==> src/rtl/score_keeper_pkg.sv <==
// Shared widths, state encodings and the double-dabble digit correction
// used by score_keeper and its BCD conversion engine.
package score_pkg;

    localparam int SCORE_W    = 8;
    localparam int BCD_DIGITS = 3;
    localparam int BCD_W      = 4 * BCD_DIGITS;

    typedef enum logic {
        PLAY,
        OVER
    } game_state_e;

    typedef enum logic [1:0] {
        IDLE,
        SHIFT,
        DONE
    } conv_state_e;

    // Add-3 correction applied to each digit before every shift.
    function automatic logic [3:0] dabble(input logic [3:0] d);
        return (d >= 4'd5) ? d + 4'd3 : d;
    endfunction

endpackage

==> src/rtl/score_keeper_bin2bcd_seq.sv <==
// Sequential double-dabble: one add-3/shift iteration per clock.
// A start in IDLE or DONE loads bin; done is high for the single DONE cycle.
module bin2bcd_seq
    import score_pkg::*;
(
    input  logic               clk,
    input  logic               rst_n,
    input  logic               start,
    input  logic [SCORE_W-1:0] bin,
    output logic               busy,
    output logic               done,
    output logic [BCD_W-1:0]   bcd
);

    conv_state_e        state_q, state_d;
    logic [SCORE_W-1:0] bin_q, bin_d;
    logic [BCD_W-1:0]   bcd_q, bcd_d;
    logic [2:0]         cnt_q, cnt_d;
    logic [BCD_W-1:0]   adj;
    logic [BCD_W+SCORE_W-1:0] shifted;
    logic               load;

    // DONE can accept a new start directly so a pending reload loses no cycle.
    assign load = start && (state_q != SHIFT);

    always_comb begin
        adj = '0;
        for (int i = 0; i < BCD_DIGITS; i++) begin
            adj[4*i +: 4] = dabble(bcd_q[4*i +: 4]);
        end
        shifted = {adj, bin_q} << 1;
    end

    always_comb begin
        state_d = state_q;
        bin_d   = bin_q;
        bcd_d   = bcd_q;
        cnt_d   = cnt_q;
        if (load) begin
            state_d = SHIFT;
            bin_d   = bin;
            bcd_d   = '0;
            cnt_d   = '0;
        end else begin
            case (state_q)
                SHIFT: begin
                    bcd_d = shifted[BCD_W+SCORE_W-1:SCORE_W];
                    bin_d = shifted[SCORE_W-1:0];
                    cnt_d = cnt_q + 3'd1;
                    if (cnt_q == 3'd7) state_d = DONE;
                end
                DONE:    state_d = IDLE;
                default: state_d = IDLE;
            endcase
        end
    end

    always_ff @(posedge clk or negedge rst_n) begin
        if (!rst_n) begin
            state_q <= IDLE;
            bin_q   <= '0;
            bcd_q   <= '0;
            cnt_q   <= '0;
        end else begin
            state_q <= state_d;
            bin_q   <= bin_d;
            bcd_q   <= bcd_d;
            cnt_q   <= cnt_d;
        end
    end

    assign busy = (state_q != IDLE);
    assign done = (state_q == DONE);
    assign bcd  = bcd_q;

endmodule

==> src/rtl/score_keeper.sv <==
// Snake score counter with play/over FSM and BCD mirror of the score.
// Define SCORE_KEEPER_HISCORE_EN to build the session high-score register.
module score_keeper
    import score_pkg::*;
#(
    parameter int PTS_PER_FRUIT = 1,
    parameter int SCORE_MAX     = 255
) (
    input  logic               clk,
    input  logic               rst_n,
    input  logic               eat_evt,
    input  logic               game_over,
    input  logic               restart,
    output logic [SCORE_W-1:0] outscore,
    output logic [SCORE_W-1:0] hiscore,
    output logic               game_active,
    output logic [BCD_W-1:0]   bcd_score,
    output logic               bcd_valid
);

    localparam logic [SCORE_W:0] PTS_W = (SCORE_W + 1)'(PTS_PER_FRUIT);
    localparam logic [SCORE_W:0] MAX_W = (SCORE_W + 1)'(SCORE_MAX);

    game_state_e        state_q, state_d;
    logic [SCORE_W-1:0] score_q, score_d;
    logic               eat_prev_q, go_prev_q;
    logic               chg_q, pending_q, pending_d;
    logic [BCD_W-1:0]   bcd_score_q, bcd_score_d;
    logic               bcd_valid_q, bcd_valid_d;
    logic               eat_rise, go_rise;
    logic [SCORE_W:0]   sum;
    logic [SCORE_W-1:0] inc;
    logic               conv_start, conv_busy, conv_done, conv_accept;
    logic [BCD_W-1:0]   conv_bcd;

    assign eat_rise = eat_evt && !eat_prev_q;
    assign go_rise  = game_over && !go_prev_q;
    assign sum      = {1'b0, score_q} + PTS_W;
    assign inc      = eat_rise ? ((sum > MAX_W) ? MAX_W[SCORE_W-1:0] : sum[SCORE_W-1:0])
                               : score_q;

    always_comb begin
        state_d = state_q;
        score_d = score_q;
        if (restart) begin
            state_d = PLAY;
            score_d = '0;
        end else if (state_q == PLAY) begin
            score_d = inc;
            if (go_rise) state_d = OVER;
        end
    end

`ifdef SCORE_KEEPER_HISCORE_EN
    logic [SCORE_W-1:0] hi_q, hi_d;

    // Compare against the post-increment value so a same-cycle eat counts.
    always_comb begin
        hi_d = hi_q;
        if (!restart && state_q == PLAY && go_rise && inc > hi_q) hi_d = inc;
    end

    always_ff @(posedge clk or negedge rst_n) begin
        if (!rst_n) hi_q <= '0;
        else        hi_q <= hi_d;
    end

    assign hiscore = hi_q;
`else
    assign hiscore = '0;
`endif

    // A change seen while mid-shift is parked in pending and reloaded at DONE.
    assign conv_accept = !conv_busy || conv_done;
    assign conv_start  = (chg_q || pending_q) && conv_accept;

    always_comb begin
        pending_d   = pending_q;
        bcd_valid_d = bcd_valid_q;
        bcd_score_d = bcd_score_q;
        if (conv_start) begin
            pending_d   = 1'b0;
            bcd_valid_d = 1'b0;
        end else begin
            if (chg_q) pending_d = 1'b1;
            if (conv_done) begin
                bcd_valid_d = 1'b1;
                bcd_score_d = conv_bcd;
            end
        end
    end

    always_ff @(posedge clk or negedge rst_n) begin
        if (!rst_n) begin
            state_q     <= PLAY;
            score_q     <= '0;
            eat_prev_q  <= 1'b0;
            go_prev_q   <= 1'b0;
            chg_q       <= 1'b0;
            pending_q   <= 1'b0;
            bcd_score_q <= '0;
            bcd_valid_q <= 1'b1;
        end else begin
            state_q     <= state_d;
            score_q     <= score_d;
            eat_prev_q  <= eat_evt;
            go_prev_q   <= game_over;
            chg_q       <= (score_d != score_q);
            pending_q   <= pending_d;
            bcd_score_q <= bcd_score_d;
            bcd_valid_q <= bcd_valid_d;
        end
    end

    bin2bcd_seq u_bin2bcd (
        .clk   (clk),
        .rst_n (rst_n),
        .start (conv_start),
        .bin   (score_q),
        .busy  (conv_busy),
        .done  (conv_done),
        .bcd   (conv_bcd)
    );

    assign outscore    = score_q;
    assign game_active = (state_q == PLAY);
    assign bcd_score   = bcd_score_q;
    assign bcd_valid   = bcd_valid_q;

endmodule
==> config.mk <==
export PLATFORM = asap7
export DESIGN_NAME = score_keeper
export DESIGN_NICKNAME = d
export VERILOG_FILES = /design/src/rtl/score_keeper_pkg.sv /design/src/rtl/score_keeper_bin2bcd_seq.sv /design/src/rtl/score_keeper.sv
export SDC_FILE = /design/constraint.sdc
export NUM_CORES = 1
export LEC_CHECK = 0
export ABC_AREA = 0
export BUFFER_PORTS_ARGS = -buffer_cell BUFx2_ASAP7_75t_R
export CAP_MARGIN = 30
export CORE_ASPECT_RATIO = 0.9
export CORE_MARGIN = 1.5
export CORE_UTILIZATION = 53
export CORNER = TC
export DETAILED_ROUTE_END_ITERATION = 8
export PLACE_DENSITY = 0.78
export SYNTH_ARGS = -nofsm -noshare
export SYNTH_HDL_FRONTEND = slang
export SYNTH_SLANG_ARGS = --single-unit
==> constraint.sdc <==
# times in ps, capacitances in fF
create_clock -name clk -period 250 [get_ports clk]
set_clock_uncertainty 15 [all_clocks]
set_input_delay 25 -clock clk [delete_from_list [all_inputs] [get_ports clk]]
set_output_delay 25 -clock clk [all_outputs]
set_load 5 [all_outputs]
==> asap7_excerpts/config.mk <==
# Excerpt of asap7/config.mk
# A value set with ?= is a default, which the design's own settings replace.
export DONT_USE_CELLS          = *x1p*_ASAP7* *xp*_ASAP7*
export DONT_USE_CELLS          += SDF* ICG*
export IO_PLACER_H             ?= M4
export IO_PLACER_V             ?= M5
export MIN_ROUTING_LAYER       ?= M2
export MIN_CLK_ROUTING_LAYER   ?= M4
export MAX_ROUTING_LAYER       ?= M7
==> asap7_excerpts/tech.lef <==
# Excerpt of asap7/lef/asap7_tech_1x_201209.lef
LAYER M2
  TYPE ROUTING ;
  DIRECTION HORIZONTAL ;
  WIDTH 0.018 ;
  PITCH 0.045 0.036 ;
END M2
LAYER M3
  TYPE ROUTING ;
  DIRECTION VERTICAL ;
  PITCH 0.036 ;
  WIDTH 0.018 ;
END M3
LAYER M4
  TYPE ROUTING ;
  DIRECTION HORIZONTAL ;
  PITCH 0.048 ;
  WIDTH 0.024 ;
END M4
LAYER M5
  TYPE ROUTING ;
  DIRECTION VERTICAL ;
  PITCH 0.048 ;
  WIDTH 0.024 ;
END M5
LAYER M6
  TYPE ROUTING ;
  DIRECTION HORIZONTAL ;
  PITCH 0.064 ;
  WIDTH 0.032 ;
END M6
LAYER M7
  TYPE ROUTING ;
  DIRECTION VERTICAL ;
  PITCH 0.064 ;
  WIDTH 0.032 ;
  TYPE ROUTING ;
  DIRECTION VERTICAL ;
END M7
# Excerpt of asap7/lef/asap7sc7p5t_28_R_1x_220121a.lef
SITE asap7sc7p5t
  CLASS CORE ;
  SIZE 0.054 BY 0.270 ;
END asap7sc7p5t
==> asap7_excerpts/setRC.tcl <==
# Excerpt of asap7/setRC.tcl
# kohm/um and fF/um, for estimates until the routed wires are extracted.
set_layer_rc -layer M2 -resistance 4.62311E-02 -capacitance 1.84542E-01
set_layer_rc -layer M3 -resistance 3.63251E-02 -capacitance 1.53955E-01
set_layer_rc -layer M4 -resistance 2.03083E-02 -capacitance 1.89434E-01
set_layer_rc -layer M5 -resistance 1.93005E-02 -capacitance 1.71593E-01
set_layer_rc -layer M6 -resistance 1.18619E-02 -capacitance 1.76146E-01
set_layer_rc -layer M7 -resistance 1.25311E-02 -capacitance 1.47030E-01
set_wire_rc -signal -resistance 3.23151E-02 -capacitance 1.73323E-01
set_wire_rc -clock -resistance 5.13971E-02 -capacitance 1.44549E-01
==> asap7_excerpts/cells.lib <==
/* Excerpt of the cell library that the flow read, with its values unchanged. It holds, for a
   selection of cell families, the type with the most instances after synthesis (run 1). Some cells
   of the worst setup path after layout (run 1) are included. Some of that path's arcs have their
   delay table, with only the index points near the path's slews and loads. Further tables are
   examples, with their first few index points only. Units and nominal conditions, the same in each
   file, are given once. Other cells, attributes and tables are omitted. */
/* asap7/lib/NLDM/asap7sc7p5t_INVBUF_RVT_TT_nldm_220122.lib.gz */
library (asap7sc7p5t_INVBUF_RVT_TT_nldm_211120) {
  delay_model : table_lookup;
  capacitive_load_unit (1,ff);
  leakage_power_unit : "1pW";
  time_unit : "1ps";
  voltage_unit : "1V";
  input_threshold_pct_fall : 50;
  input_threshold_pct_rise : 50;
  nom_temperature : 25;
  nom_voltage : 0.7;
  output_threshold_pct_fall : 50;
  output_threshold_pct_rise : 50;
  slew_lower_threshold_pct_fall : 10;
  slew_lower_threshold_pct_rise : 10;
  slew_upper_threshold_pct_fall : 90;
  slew_upper_threshold_pct_rise : 90;
  operating_conditions (PVT_0P7V_25C) {
    process : 1;
    temperature : 25;
    voltage : 0.7;
  }
  cell (INVx1_ASAP7_75t_R) {
    area : 0.04374;
    leakage_power () {
      value : 51.1588;
    }
    pin (Y) {
      direction : output;
      function : "!A";
      max_capacitance : 46.08;
    }
    pin (A) {
      direction : input;
      capacitance : 0.619928;
      rise_capacitance : 0.619928;
      fall_capacitance : 0.619647;
    }
  }
}
/* asap7/lib/NLDM/asap7sc7p5t_SEQ_RVT_TT_nldm_220123.lib */
library (asap7sc7p5t_SEQ_RVT_TT_nldm_220123) {
  lu_table_template (delay_template_7x7) {
    variable_1 : input_net_transition;
    variable_2 : total_output_net_capacitance;
  }
  power_lut_template (passive_power_template_7x1) {
    variable_1 : input_transition_time;
  }
  cell (DFFASRHQNx1_ASAP7_75t_R) {
    area : 0.37908;
    leakage_power () {
      value : 288.555;
    }
    pin (QN) {
      direction : output;
      function : "IQN";
      max_capacitance : 46.08;
      timing () {
        related_pin : "CLK";
        timing_sense : non_unate;
        timing_type : rising_edge;
        cell_fall (delay_template_7x7) {
          index_1 ("20, 40, 80, 160");
          index_2 ("0.72, 1.44, 2.88");
          values ( \
            "57.3852, 63.2169, 72.3062", \
            "63.0432, 68.8819, 77.9739", \
            "71.2421, 77.1001, 86.1947", \
            "82.509, 88.3227, 97.4044" \
          );
        }
      }
    }
    pin (CLK) {
      direction : input;
      capacitance : 0.462899;
      rise_capacitance : 0.462899;
      fall_capacitance : 0.461096;
      internal_power () {
        when : "(!D * !RESETN * !SETN * !QN)";
        rise_power (passive_power_template_7x1) {
          index_1 ("5, 10, 20");
          values ( \
            "0.267014, 0.264108, 0.259228" \
          );
        }
      }
    }
    pin (D) {
      direction : input;
      capacitance : 0.561679;
      rise_capacitance : 0.561679;
      fall_capacitance : 0.558755;
    }
    pin (RESETN) {
      direction : input;
      capacitance : 0.73979;
      rise_capacitance : 0.73979;
      fall_capacitance : 0.737324;
    }
    pin (SETN) {
      direction : input;
      capacitance : 1.07945;
      rise_capacitance : 1.07724;
      fall_capacitance : 1.07945;
    }
    ff (IQN,IQNN) {
      clear : "!SETN";
      clocked_on : "CLK";
      next_state : "!D";
      preset : "!RESETN";
    }
  }
}
/* asap7/lib/NLDM/asap7sc7p5t_SIMPLE_RVT_TT_nldm_211120.lib.gz */
library (asap7sc7p5t_SIMPLE_RVT_TT_nldm_211120) {
  lu_table_template (delay_template_7x7_x1) {
    variable_1 : input_net_transition;
    variable_2 : total_output_net_capacitance;
  }
  power_lut_template (power_template_7x7_x1) {
    variable_1 : input_transition_time;
    variable_2 : total_output_net_capacitance;
  }
  cell (AND3x2_ASAP7_75t_R) {
    area : 0.10206;
    pin (Y) {
      direction : output;
      function : "(A * B * C)";
      max_capacitance : 92.16;
      timing () {
        related_pin : "B";
        timing_sense : positive_unate;
        timing_type : combinational;
        cell_rise (delay_template_7x7_x1) {
          index_1 ("10, 20");
          index_2 ("1.44, 2.88");
          values ( \
            "29.0595, 33.2905", \
            "31.3807, 35.5937" \
          );
        }
      }
    }
    pin (A) {
      direction : input;
      capacitance : 0.590458;
      rise_capacitance : 0.589166;
      fall_capacitance : 0.590458;
    }
    pin (B) {
      direction : input;
      capacitance : 0.550805;
      rise_capacitance : 0.550805;
      fall_capacitance : 0.539369;
    }
    pin (C) {
      direction : input;
      capacitance : 0.584114;
      rise_capacitance : 0.584114;
      fall_capacitance : 0.571866;
    }
  }
  cell (NAND2x1_ASAP7_75t_R) {
    area : 0.08748;
    leakage_power () {
      value : 91.2355;
    }
    pin (Y) {
      direction : output;
      function : "(!A) + (!B)";
      max_capacitance : 46.08;
      timing () {
        related_pin : "B";
        timing_sense : negative_unate;
        timing_type : combinational;
        cell_rise (delay_template_7x7_x1) {
          index_1 ("10, 20, 40");
          index_2 ("0.72, 1.44, 2.88");
          values ( \
            "10.162, 13.1686, 19.0423", \
            "13.3084, 16.7799, 22.6515", \
            "17.7759, 22.5123, 29.8862" \
          );
        }
      }
      internal_power () {
        related_pin : "B";
        rise_power (power_template_7x7_x1) {
          index_1 ("5, 10, 20");
          index_2 ("0.72, 1.44");
          values ( \
            "0.193895, 0.201608", \
            "0.186267, 0.19231", \
            "0.178721, 0.183319" \
          );
        }
      }
    }
    pin (A) {
      direction : input;
      capacitance : 0.990183;
      rise_capacitance : 0.990183;
      fall_capacitance : 0.953971;
    }
    pin (B) {
      direction : input;
      capacitance : 0.990331;
      rise_capacitance : 0.988843;
      fall_capacitance : 0.990331;
    }
  }
  cell (OR3x1_ASAP7_75t_R) {
    area : 0.08748;
    pin (Y) {
      direction : output;
      function : "(A) + (B) + (C)";
      max_capacitance : 46.08;
      timing () {
        related_pin : "A";
        timing_sense : positive_unate;
        timing_type : combinational;
        cell_fall (delay_template_7x7_x1) {
          index_1 ("10, 20, 40");
          index_2 ("1.44, 2.88, 5.76");
          values ( \
            "30.3813, 36.3023, 46.604", \
            "33.2429, 39.1567, 49.4658", \
            "38.7962, 44.7739, 55.0552" \
          );
        }
      }
    }
    pin (A) {
      direction : input;
      capacitance : 0.591509;
      rise_capacitance : 0.591509;
      fall_capacitance : 0.589412;
    }
    pin (B) {
      direction : input;
      capacitance : 0.553062;
      rise_capacitance : 0.541743;
      fall_capacitance : 0.553062;
    }
    pin (C) {
      direction : input;
      capacitance : 0.553348;
      rise_capacitance : 0.540973;
      fall_capacitance : 0.553348;
    }
  }
  cell (OR5x2_ASAP7_75t_R) {
    area : 0.13122;
    pin (Y) {
      direction : output;
      function : "(A) + (B) + (C) + (D) + (E)";
      max_capacitance : 92.16;
      timing () {
        related_pin : "E";
        timing_sense : positive_unate;
        timing_type : combinational;
        cell_fall (delay_template_7x7_x1) {
          index_1 ("20, 40");
          index_2 ("2.88, 5.76, 11.52");
          values ( \
            "63.9458, 72.0557, 85.0087", \
            "67.1286, 75.253, 88.2069" \
          );
        }
      }
    }
    pin (A) {
      direction : input;
      capacitance : 0.517105;
      rise_capacitance : 0.517105;
      fall_capacitance : 0.514961;
    }
    pin (B) {
      direction : input;
      capacitance : 0.469478;
      rise_capacitance : 0.457891;
      fall_capacitance : 0.469478;
    }
    pin (C) {
      direction : input;
      capacitance : 0.467634;
      rise_capacitance : 0.455843;
      fall_capacitance : 0.467634;
    }
    pin (D) {
      direction : input;
      capacitance : 0.469152;
      rise_capacitance : 0.456559;
      fall_capacitance : 0.469152;
    }
    pin (E) {
      direction : input;
      capacitance : 0.506193;
      rise_capacitance : 0.492703;
      fall_capacitance : 0.506193;
    }
  }
}
# After elaboration in Yosys (flattened, before gate mapping)
# Index checks and enable logic that the tools add are counted.
# Widths: inputs -> output; s select.
totals:
  register_bits: 51
  in_bits: 5
  out_inout_bits: 30
  wordCells: 66
op_classes:
  addsub: 5
  n_lt_le_gt_ge: 4
  eq_ne: 6
  muxes: 23
  bitwise: 2
  n_reduce_logical: 14
ops:
  columns: ["operator", "n"]
  rows:
  - ["$mux 8", 6]
  - ["$mux 12", 2]
  - ["$ge 4x3->1 const B", 3]
  - ["$add 8x1->9 const B", 1]
  - ["$gt 9x8->1 const B", 1]
  - ["$mux 3", 3]
  - ["$add 4x2->4 const B", 2]
  - ["$mux 4", 2]
  - ["$ne 8x8->1", 1]
  - ["$reduce_bool 2->1", 4]
  - ["$mux 1", 7]
  - ["$mux 2", 3]
  - ["$logic_and 1x1->1", 4]
  - ["$add 3x1->3 const B", 1]
  - ["$add 3x2->3 const B", 1]
  - ["$eq 3x3->1 const B", 1]
  - ["$logic_not 1->1", 3]
  - ["$ne 3x1->1 const B", 1]
  - ["$eq 2x1->1 const B", 1]
  - ["$eq 2x2->1 const B", 1]
  - ["$logic_or 1x1->1", 2]
  - ["$ne 2x1->1 const B", 1]
  - ["$not 1->1", 2]
  - ["$reduce_and 2->1", 1]

# Longest topological paths before layout
# Gate-level depths: netlist (run 1).
depth:
  word_depth: 7
  mapped_depth: 6
  ltp_nobuf: 4

# Hierarchy
# From an unflattened synthesis (run 1), not the netlist that was laid out.
unflattened:
  hier_cells: 268
  hier_area_um2: 39.002
by_module_without_submodules:
  columns: ["module", "n_inst", "cells_per_inst", "area_each_um2", "seq_area_each_um2"]
  rows:
  - ["bin2bcd_seq", 1, 136, 20.295, 9.477]
  - ["score_keeper", 1, 132, 18.706, 9.856]

# Worst setup path after synthesis (run 1)
# OpenSTA, ideal clock, no wires.
synth_timing:
  path_kind: "flip-flop to flip-flop"
  startpoint: "reg score_q[2], in the netlist outscore[2]"
  endpoint: "reg score_q[6], in the netlist outscore[6]"
  setup_time_ps: 20.2
  arrival_time_ps: 228.7
  required_time_ps: 214.8
  slack_ps: -13.9
  stages_incl_launch_ff: 5
  path_buffers: 0
  synth_period_minus_slack_ps: 263.9
  cell_sequence: "DFFASRHQNx1 > OR5x2 > OR3x1 > NAND2x1 > AND3x2"
synth_via:
  elab_chain_cells: 6
synth_rtl:
  columns: ["element", "line", "source"]
  rows:
  - ["start: declaration", "score_keeper.sv:25", "logic [SCORE_W-1:0] score_q, score_d;"]
  - ["start signal: assignment", "score_keeper.sv:105", "score_q <= score_d;"]
  - ["$add 8x1->9 *", "score_keeper.sv:38", "assign sum = {1'b0, score_q} + PTS_W;"]
  - ["$gt 9x8->1", "score_keeper.sv:39", "assign inc = eat_rise ? ((sum > MAX_W) ? MAX_W[SCORE_W-1:0] : sum[SCORE_W-1:0])"]
  - ["$mux 8 * (2 in a row)", "score_keeper.sv:39", null]
  - ["$mux 8 *", "score_keeper.sv:48", "end else if (state_q == PLAY) begin"]
  - ["$mux 8 *", "score_keeper.sv:45", "if (restart) begin"]
  - ["via score_d[6]", "score_keeper.sv:25", null]
# Mark *: on every way through the listed nets, which the timed path passes. The rest lies on a longest branch.
# A chain may end at the register's enable or synchronous reset.

# Worst setup path after layout (run 1)
layout_timing:
  startpoint: "reg score_q[1], in the netlist outscore[1]"
  endpoint: "reg score_q[6], in the netlist outscore[6]"
# The elaborated chain is that of the path after synthesis.

# Cells and area after synthesis (run 1), for the excerpt's cell types
synth_cell_usage:
  columns: ["cell", "n", "total_area_um2"]
  rows:
  - ["DFFASRHQNx1", 51, 19.333]
  - ["NAND2x1", 28, 2.449]
  - ["INVx1", 26, 1.137]
  - ["OR3x1", 13, 1.137]
  - ["OR5x2", 1, 0.131]
  - ["AND3x2", 1, 0.102]
  - ["types not in the excerpt (23)", 131, 13.734]
  - ["all cells", 251, 38.025]

# Slew, load and delay along the final worst setup path (run 1)
# Extracted parasitics: loads include the wires, and delays are computed at the effective capacitance, not at the whole load.
layout_launch:
  path_kind: "flip-flop to flip-flop"
  launch_clock_arrival_ps: 57.7
layout_path_arcs:
  columns: ["cell", "pins", "edge_in_out", "input_wire_delay_ps", "in_slew_ps", "fanout", "load_fF", "arc_delay_ps", "out_arrival_ps"]
  rows:
  - ["DFFASRHQNx1", "CLK to QN", "rise to fall", 0.0, 45.6, 2, 1.36, 69.4, 127.1]
  - ["OR5x2", "E to Y", "fall to fall", 0.1, 26.9, 4, 3.21, 65.9, 193.1]
  - ["OR3x1", "A to Y", "fall to fall", 0.1, 26.9, 4, 3.34, 42.5, 235.8]
  - ["NAND2x1", "B to Y", "fall to rise", 0.5, 30.4, 1, 0.75, 15.8, 252.0]
  - ["AND3x2", "B to Y", "rise to rise", 0.1, 16.2, 1, 0.63, 28.1, 280.2]
layout_capture:
  arrival_time_ps: 280.2
  required_time_ps: 282.0
  slack_ps: 1.8

==> qor.yml, run 1 <==
run_status:
  status: "completed"
setup_path:
  r2r_start: "outscore[1]"
  crit_required_ps: 282
  cp-startpoint: "outscore[1]"
  critPathMaxFanout: 4
  path_cells: "OR5x2, OR3x1, NAND2x1, AND3x2"
  cp_slowest_cell: "DFFASRHQNx1"
  cp-start-kind: "register"
  critPathMaxStageDelay_ps: 69
  worstSetupPathType: "reg -> reg"
  worstPathArrival_ps: 280
  crit_buf_inv: 0
  crit_family: "simple AND/OR/NAND/NOR gates"
  endpoint_kind: "register"
clock_network:
  clk_path_buf_depth: 2
  cts_buffers: 5
  htree_levels: 2
  clock_latency_ps: 58
  clock_sink_count: 51
  clk_pin_slew_ps: 46
  tritoncts: "built"
  clockRootBuffer: "BUFx2"
finish:
  fin_cells: 419
  drive_gt1_frac: 0.332
  mostFrequentLayoutCells: "DFFASRHQNx1 (51), TIEHIx1 (51), BUFx2 (43)"
  syn_to_final_growth_pct: 23.2
  final_nets: 365
  n_antenna_cell: 0
  seq_area_um2: 19.3
  multi_input_comb_area_um2: 15.8
  fillCellCount: 396
routing:
  wl_m2_um: 242
  routedWlPerCell_um: 1.56
  drc_errors: 0
  ant_nets: 0
  wl_m3_um: 335
  drt_pre_antenna_iters: 3
  highest_layer: "M5"
  drt-initial-drc-count: 116
  vias_per_cell: 6.22
  routed_wl_um: 653
  route.vias.total: 2605
  wl_m4_um: 56
logic_synthesis:
  synthTopCellsByArea: "DFFASRHQNx1 (51%), NAND2x1 (6.4%), OAI21x1 (6.1%)"
  yosysWarningCount: 1
  yosysSeqAreaShare: 0.508
  yosysTopAreaCellShare: 0.508
  synth.ff_latch_count: 51
  avgSynthCellArea_um2: 0.151
  syn_inst: 251
  yosys.area.top_type: "DFFASRHQNx1"
  ys.flop_type: "DFFASRHQNx1"
  synthesis.area_um2: 38.0
  async_flop_share: 1.00
  synthDistinctLibCells: 29
sta:
  finalMaxSlewViolations: 0
  tightest_slew_ps: 103
  setup_viol: 0
  min_period_over_period: 0.993
  max_freq_mhz: 4030
  slew_headroom: 0.678
  period_needed_ps: 248
  timing.final.hold_violations: 0
  rsz0062_at_grt: "true"
grt:
  grt_use_total: 0.0639
  grt_pass1_wl_um: 1110
  gr-total-overflow: 0
  grt_pass1_vias: 2443
  grt_max_degree: 51
power:
  comb_power_share: 0.480
  switchingPower_mw: 0.377
  sw_frac_of_total: 0.425
  peakVddDrop_mv: 6.38
  power_leakage_nw: 34.4
  seqPwrFrac: 0.384
  p_per_area_mw_per_mm2: 18900
  clkPwrFrac: 0.136
  internal_power_mw: 0.510
  total_power_mw: 0.887
die:
  die_h_um: 11.0
  dieArea_um2: 132
  ios: 35
  die_w_um: 11.9
  core_um2: 69.8
  start_util: 0.545
  std_cell_rows: 29
run:
  max_cap_viol_count: 0
placement:
  io_buffers: 26
  gp_congestion: 0.539
  placedCellCount: 393
  dp_hpwl_um: 477
worst_hold_path:
  min_from: "eat_evt"
  holdCritPathClass: "in -> reg"
[worst min-delay path, cell delays in order]
cell and delay [ps]:
BUFx2 15, BUFx2 17, BUFx2 22, BUFx2 21
[cell type report]
class,instances,area share
well taps,58,0.0361
multi-input cells,149,0.337
tie cells,59,0.0551
clock buffers,6,0.0121
flip-flops and latches,51,0.413
inverters,26,0.0246
repair buffers,68,0.119
clock inverters,2,0.00374
[cell families after synthesis]
group / share of synthesized area
AOI/OAI and AO/OA: 0.228
xor gates and xnor gates: 0.0127
buffers and inverters: 0.0763
DFF: 0.508
other: 0.00230
and+or+nand+nor: 0.173
[Yosys cell counts, types with 2 or more instances]
master	instances
AND2x2	5
AND3x1	6
AND4x1	5
AO21x1	12
AOI21x1	9
BUFx2	21
DFFASRHQNx1	51
INVx1	26
NAND2x1	28
NOR2x1	4
OA211x2	7
OA21x2	16
OA22x2	7
OAI21x1	20
OAI22x1	4
OR3x1	13
OR4x1	3
OR5x1	2
XOR2x2	2
[flip-flops by register name, indices dropped and copies added, names as in the netlist]
name / count
u_bin2bcd.cnt_q: 3
bcd_valid: 1
u_bin2bcd.state_q: 2
outscore: 8
bcd_score: 12
u_bin2bcd.bin_q: 8
eat_prev_q: 1
pending_q: 1
state_q: 1
u_bin2bcd.bcd: 12
chg_q: 1
go_prev_q: 1
[through the flow]
stage	util	TNS, ps	hold WS, ps	setup slack [ps]	area [µm²]
2_1_floorplan	-	-32.8	-16.7	-13.1	40.6
3_5_place_dp	0.641	0	3.53	0.942	44.7
5_1_grt	0.671	-5.49	0.903	-2.95	46.8
6_report	0.671	0	4.25	1.76	46.8
4_1_cts	0.667	0	0.844	1.84	46.5
3_3_place_gp	0.641	0	3.28	4.90	44.7
[power by group through the flow]
stage / registers, mW / logic (mW) / clock network (mW)
after floorplan: 0.338 / 0.353 / 0
after global placement: 0.346 / 0.420 / 0
after detailed placement: 0.348 / 0.424 / 0
after CTS: 0.340 / 0.429 / 0.123
after global routing: 0.345 / 0.448 / 0.129
final: 0.340 / 0.426 / 0.121
[final timing paths]
path                       cells after the start                   end  slack, ps
max                                            4           outscore[6]          2
min                                            4            eat_prev_q          4
max reg2reg                                    4           outscore[6]          2
min reg2reg                                    1    u_bin2bcd.bin_q[4]         39
max in group asynchronous                      7  u_bin2bcd.state_q[0]        132
min in group asynchronous                      6             bcd_valid         10
[layer usage]
layer,global-route usage,vias up
M7,0,-
M6,0,0
M5,0.0165,0
M4,0.0173,23
M3,0.130,123
M2,0.147,1459
M1,-,1000
[repair_timing]
item / in CTS / in global routing
hold buffers: 14 / 0
gates cloned: 0 / 0
pin swaps: 2 / 2
gates resized for setup: 0 / 2
hold endpoints to repair: 58 / 0
endpoints found under the setup margin: 1 / 5
setup buffers: 1 / 3
No activity file was read; power rests on OpenSTA's default activity.
==> run 2: changes to the inputs <==
==> constraint.sdc (replaced) <==
# times in ps, capacitances in fF
create_clock -name clk -period 250 [get_ports clk]
set_clock_uncertainty 15 [all_clocks]
set_input_delay 25 -clock clk [delete_from_list [all_inputs] [get_ports clk]]
set_output_delay 25 -clock clk [all_outputs]
set_load 10 [all_outputs]
==> run 2 against run 1 <==
  * Sequential share of layout area about the same
  * Non-clock buffer count down 2
  * Highest routed layer unchanged
  * Critical path depth unchanged
  * Sequential power about the same
  * The flow now finishes with violations (negative setup slack)
  * Final cell count down 0.48%
  * Largest power group unchanged
  * First-iteration DRC count up 10%
  * Count of clock-buffer cells in the layout unchanged
  * Fmax down 1.5%
  * Clock power about the same
  * Power up 5.6%
  * Routed wire length up 4.6%
==> qor.yml, run 2 (synthesis results as in run 1) <==
run_status:
  status: "finished with violations"
  violations: "negative setup slack"
setup_path:
  worstPathArrival_ps: 284  # +4 ps
  crit_buf_inv: 0  # unchanged
  cp_slowest_cell: "DFFASRHQNx1"
  path_cells: "OR5x2, OR3x1, NAND2x1, AND3x2"
  critPathMaxStageDelay_ps: 71  # about the same
  cp-start-kind: "register"
  crit_family: "simple AND/OR/NAND/NOR gates"
  worstSetupPathType: "reg -> reg"
  critPathMaxFanout: 4  # unchanged
  endpoint_kind: "register"
  crit_required_ps: 282  # about the same
sta:
  tightest_slew_ps: 216  # +112 ps
  setup_viol: 1  # +1
  max_freq_mhz: 3970  # -1.5%
  timing.final.hold_violations: 0  # unchanged
  period_needed_ps: 252  # +3.79 ps
  finalSetupTns_ps: -2.03  # -2.03 ps
  finalMaxSlewViolations: 0  # unchanged
  setup_slack_ps: -2.03  # -3.79 ps
  min_period_over_period: 1.01  # +0.0151
  slew_headroom: 0.326  # -0.351
  rsz0062_at_grt: "true"
placement:
  dp_hpwl_um: 483  # +1.2%
  io_buffers: 26  # unchanged
  gp_congestion: 0.540  # +0.26%
routing:
  drc_errors: 0  # unchanged
  routed_wl_um: 683  # +4.6%
  drt_pre_antenna_iters: 3  # unchanged
  routedWlPerCell_um: 1.64  # +5.1%
  drt-initial-drc-count: 128  # +10%
  route.vias.total: 2685  # +3.1%
  ant_nets: 0  # unchanged
  vias_per_cell: 6.44  # +3.6%
power:
  peakVddDrop_mv: 6.36  # -0.42%
  p_per_area_mw_per_mm2: 20000  # +5.5%
  power_leakage_nw: 34.4  # +0.15%
worst_hold_path:
  holdCritPathClass: "in -> reg"
finish:
  drive_gt1_frac: 0.331  # -0.000934
  n_antenna_cell: 0  # unchanged
  mostFrequentLayoutCells: "DFFASRHQNx1 (51), TIEHIx1 (51), BUFx2 (40)"
  seq_area_um2: 19.3  # unchanged
  fin_util: 0.672  # about the same
  fillCellCount: 368  # -7.1%
  syn_to_final_growth_pct: 23.2  # about the same
  multi_input_comb_area_um2: 15.8  # unchanged
  final_nets: 363  # -0.55%
die:
  die_h_um: 11.0  # unchanged
  std_cell_rows: 29  # unchanged
  dieArea_um2: 132  # unchanged
  die_w_um: 11.9  # unchanged
  core_um2: 69.8  # unchanged
  start_util: 0.545  # unchanged
  ios: 35  # unchanged
grt:
  grt_pass1_wl_um: 1110  # -0.45%
  grt_max_degree: 51  # unchanged
  gr-total-overflow: 0  # unchanged
  grt_pass1_vias: 2365  # -3.2%
  grt_use_total: 0.0639  # about the same
clock_network:
  clock_sink_count: 51  # unchanged
  clock_latency_ps: 61  # +3 ps
  clk_pin_slew_ps: 50  # +4 ps
  htree_levels: 2  # unchanged
  cts_buffers: 5  # unchanged
  clk_path_buf_depth: 2  # unchanged
  tritoncts: "built"
  clockRootBuffer: "BUFx2"
run:
  max_cap_viol_count: 0  # unchanged
## run 2: cell type report
cell class	count	share of cell area
flip-flops and latches	51	0.413
repair buffers	66	0.119
clock inverters	2	0.00373
inverters	26	0.0249
tie cells	59	0.0551
clock buffers	6	0.0121
multi-input cells	149	0.336
well taps	58	0.0361
## run 2: tightest hold or removal path: cells and delay by family
| kind | cells | cell delay [ps] |
|---|---|---|
| buffers and inverters | 3 | 62 |
| AOI/OAI and AO/OA | 1 | 11 |
## run 2: timing repair
action | CTS | global route
endpoints found under the setup margin | 6 | 21
pin swaps | 2 | 2
hold endpoints to repair | 58 | 0
gates resized for setup | 1 | 10
hold buffers | 15 | 0
setup buffers | 5 | 1
## run 2: metal layers
layer	global-route usage	routed length, µm	up-vias
M5	0.0152	17	0
M4	0.0201	77	32
M3	0.127	349	167
M1	-	-	996
M2	0.150	239	1490
M6	0	0	0
M7	0	0	-
## run 2: through the flow
stage	worst slack [ps]	power [mW]	area (µm²)	hold WS [ps]	std cells
floorplan	-32.4	0.740	40.6	-16.7	308
global placement	4.87	0.810	44.3	17.3	388
detailed placement	2.46	0.817	44.3	17.3	388
CTS	0.104	0.937	46.5	1.80	416
global route	-5.72	0.967	46.9	0.590	417
finish	-2.03	0.936	46.9	3.39	417
## run 2: path summary, 6_finish.rpt
kind	cells after the start	end	start	slack, ps
max reg2reg	4	outscore[6]	outscore[1]	-2
min in group asynchronous	6	bcd_valid	rst_n	4
min reg2reg	1	u_bin2bcd.bin_q[6]	u_bin2bcd.bin_q[6]	38
min	4	state_q	restart	3
max	4	outscore[6]	outscore[1]	-2
max in group asynchronous	7	u_bin2bcd.bcd[10]	rst_n	92
## run 2: report_power, final
part / switching, mW / leakage [nW] / internal [mW] / total (mW)
clock network: 0.0790 / 0.853 / 0.0417 / 0.121
registers: 0.0632 / 7.85 / 0.280 / 0.343
logic: 0.287 / 25.7 / 0.186 / 0.473
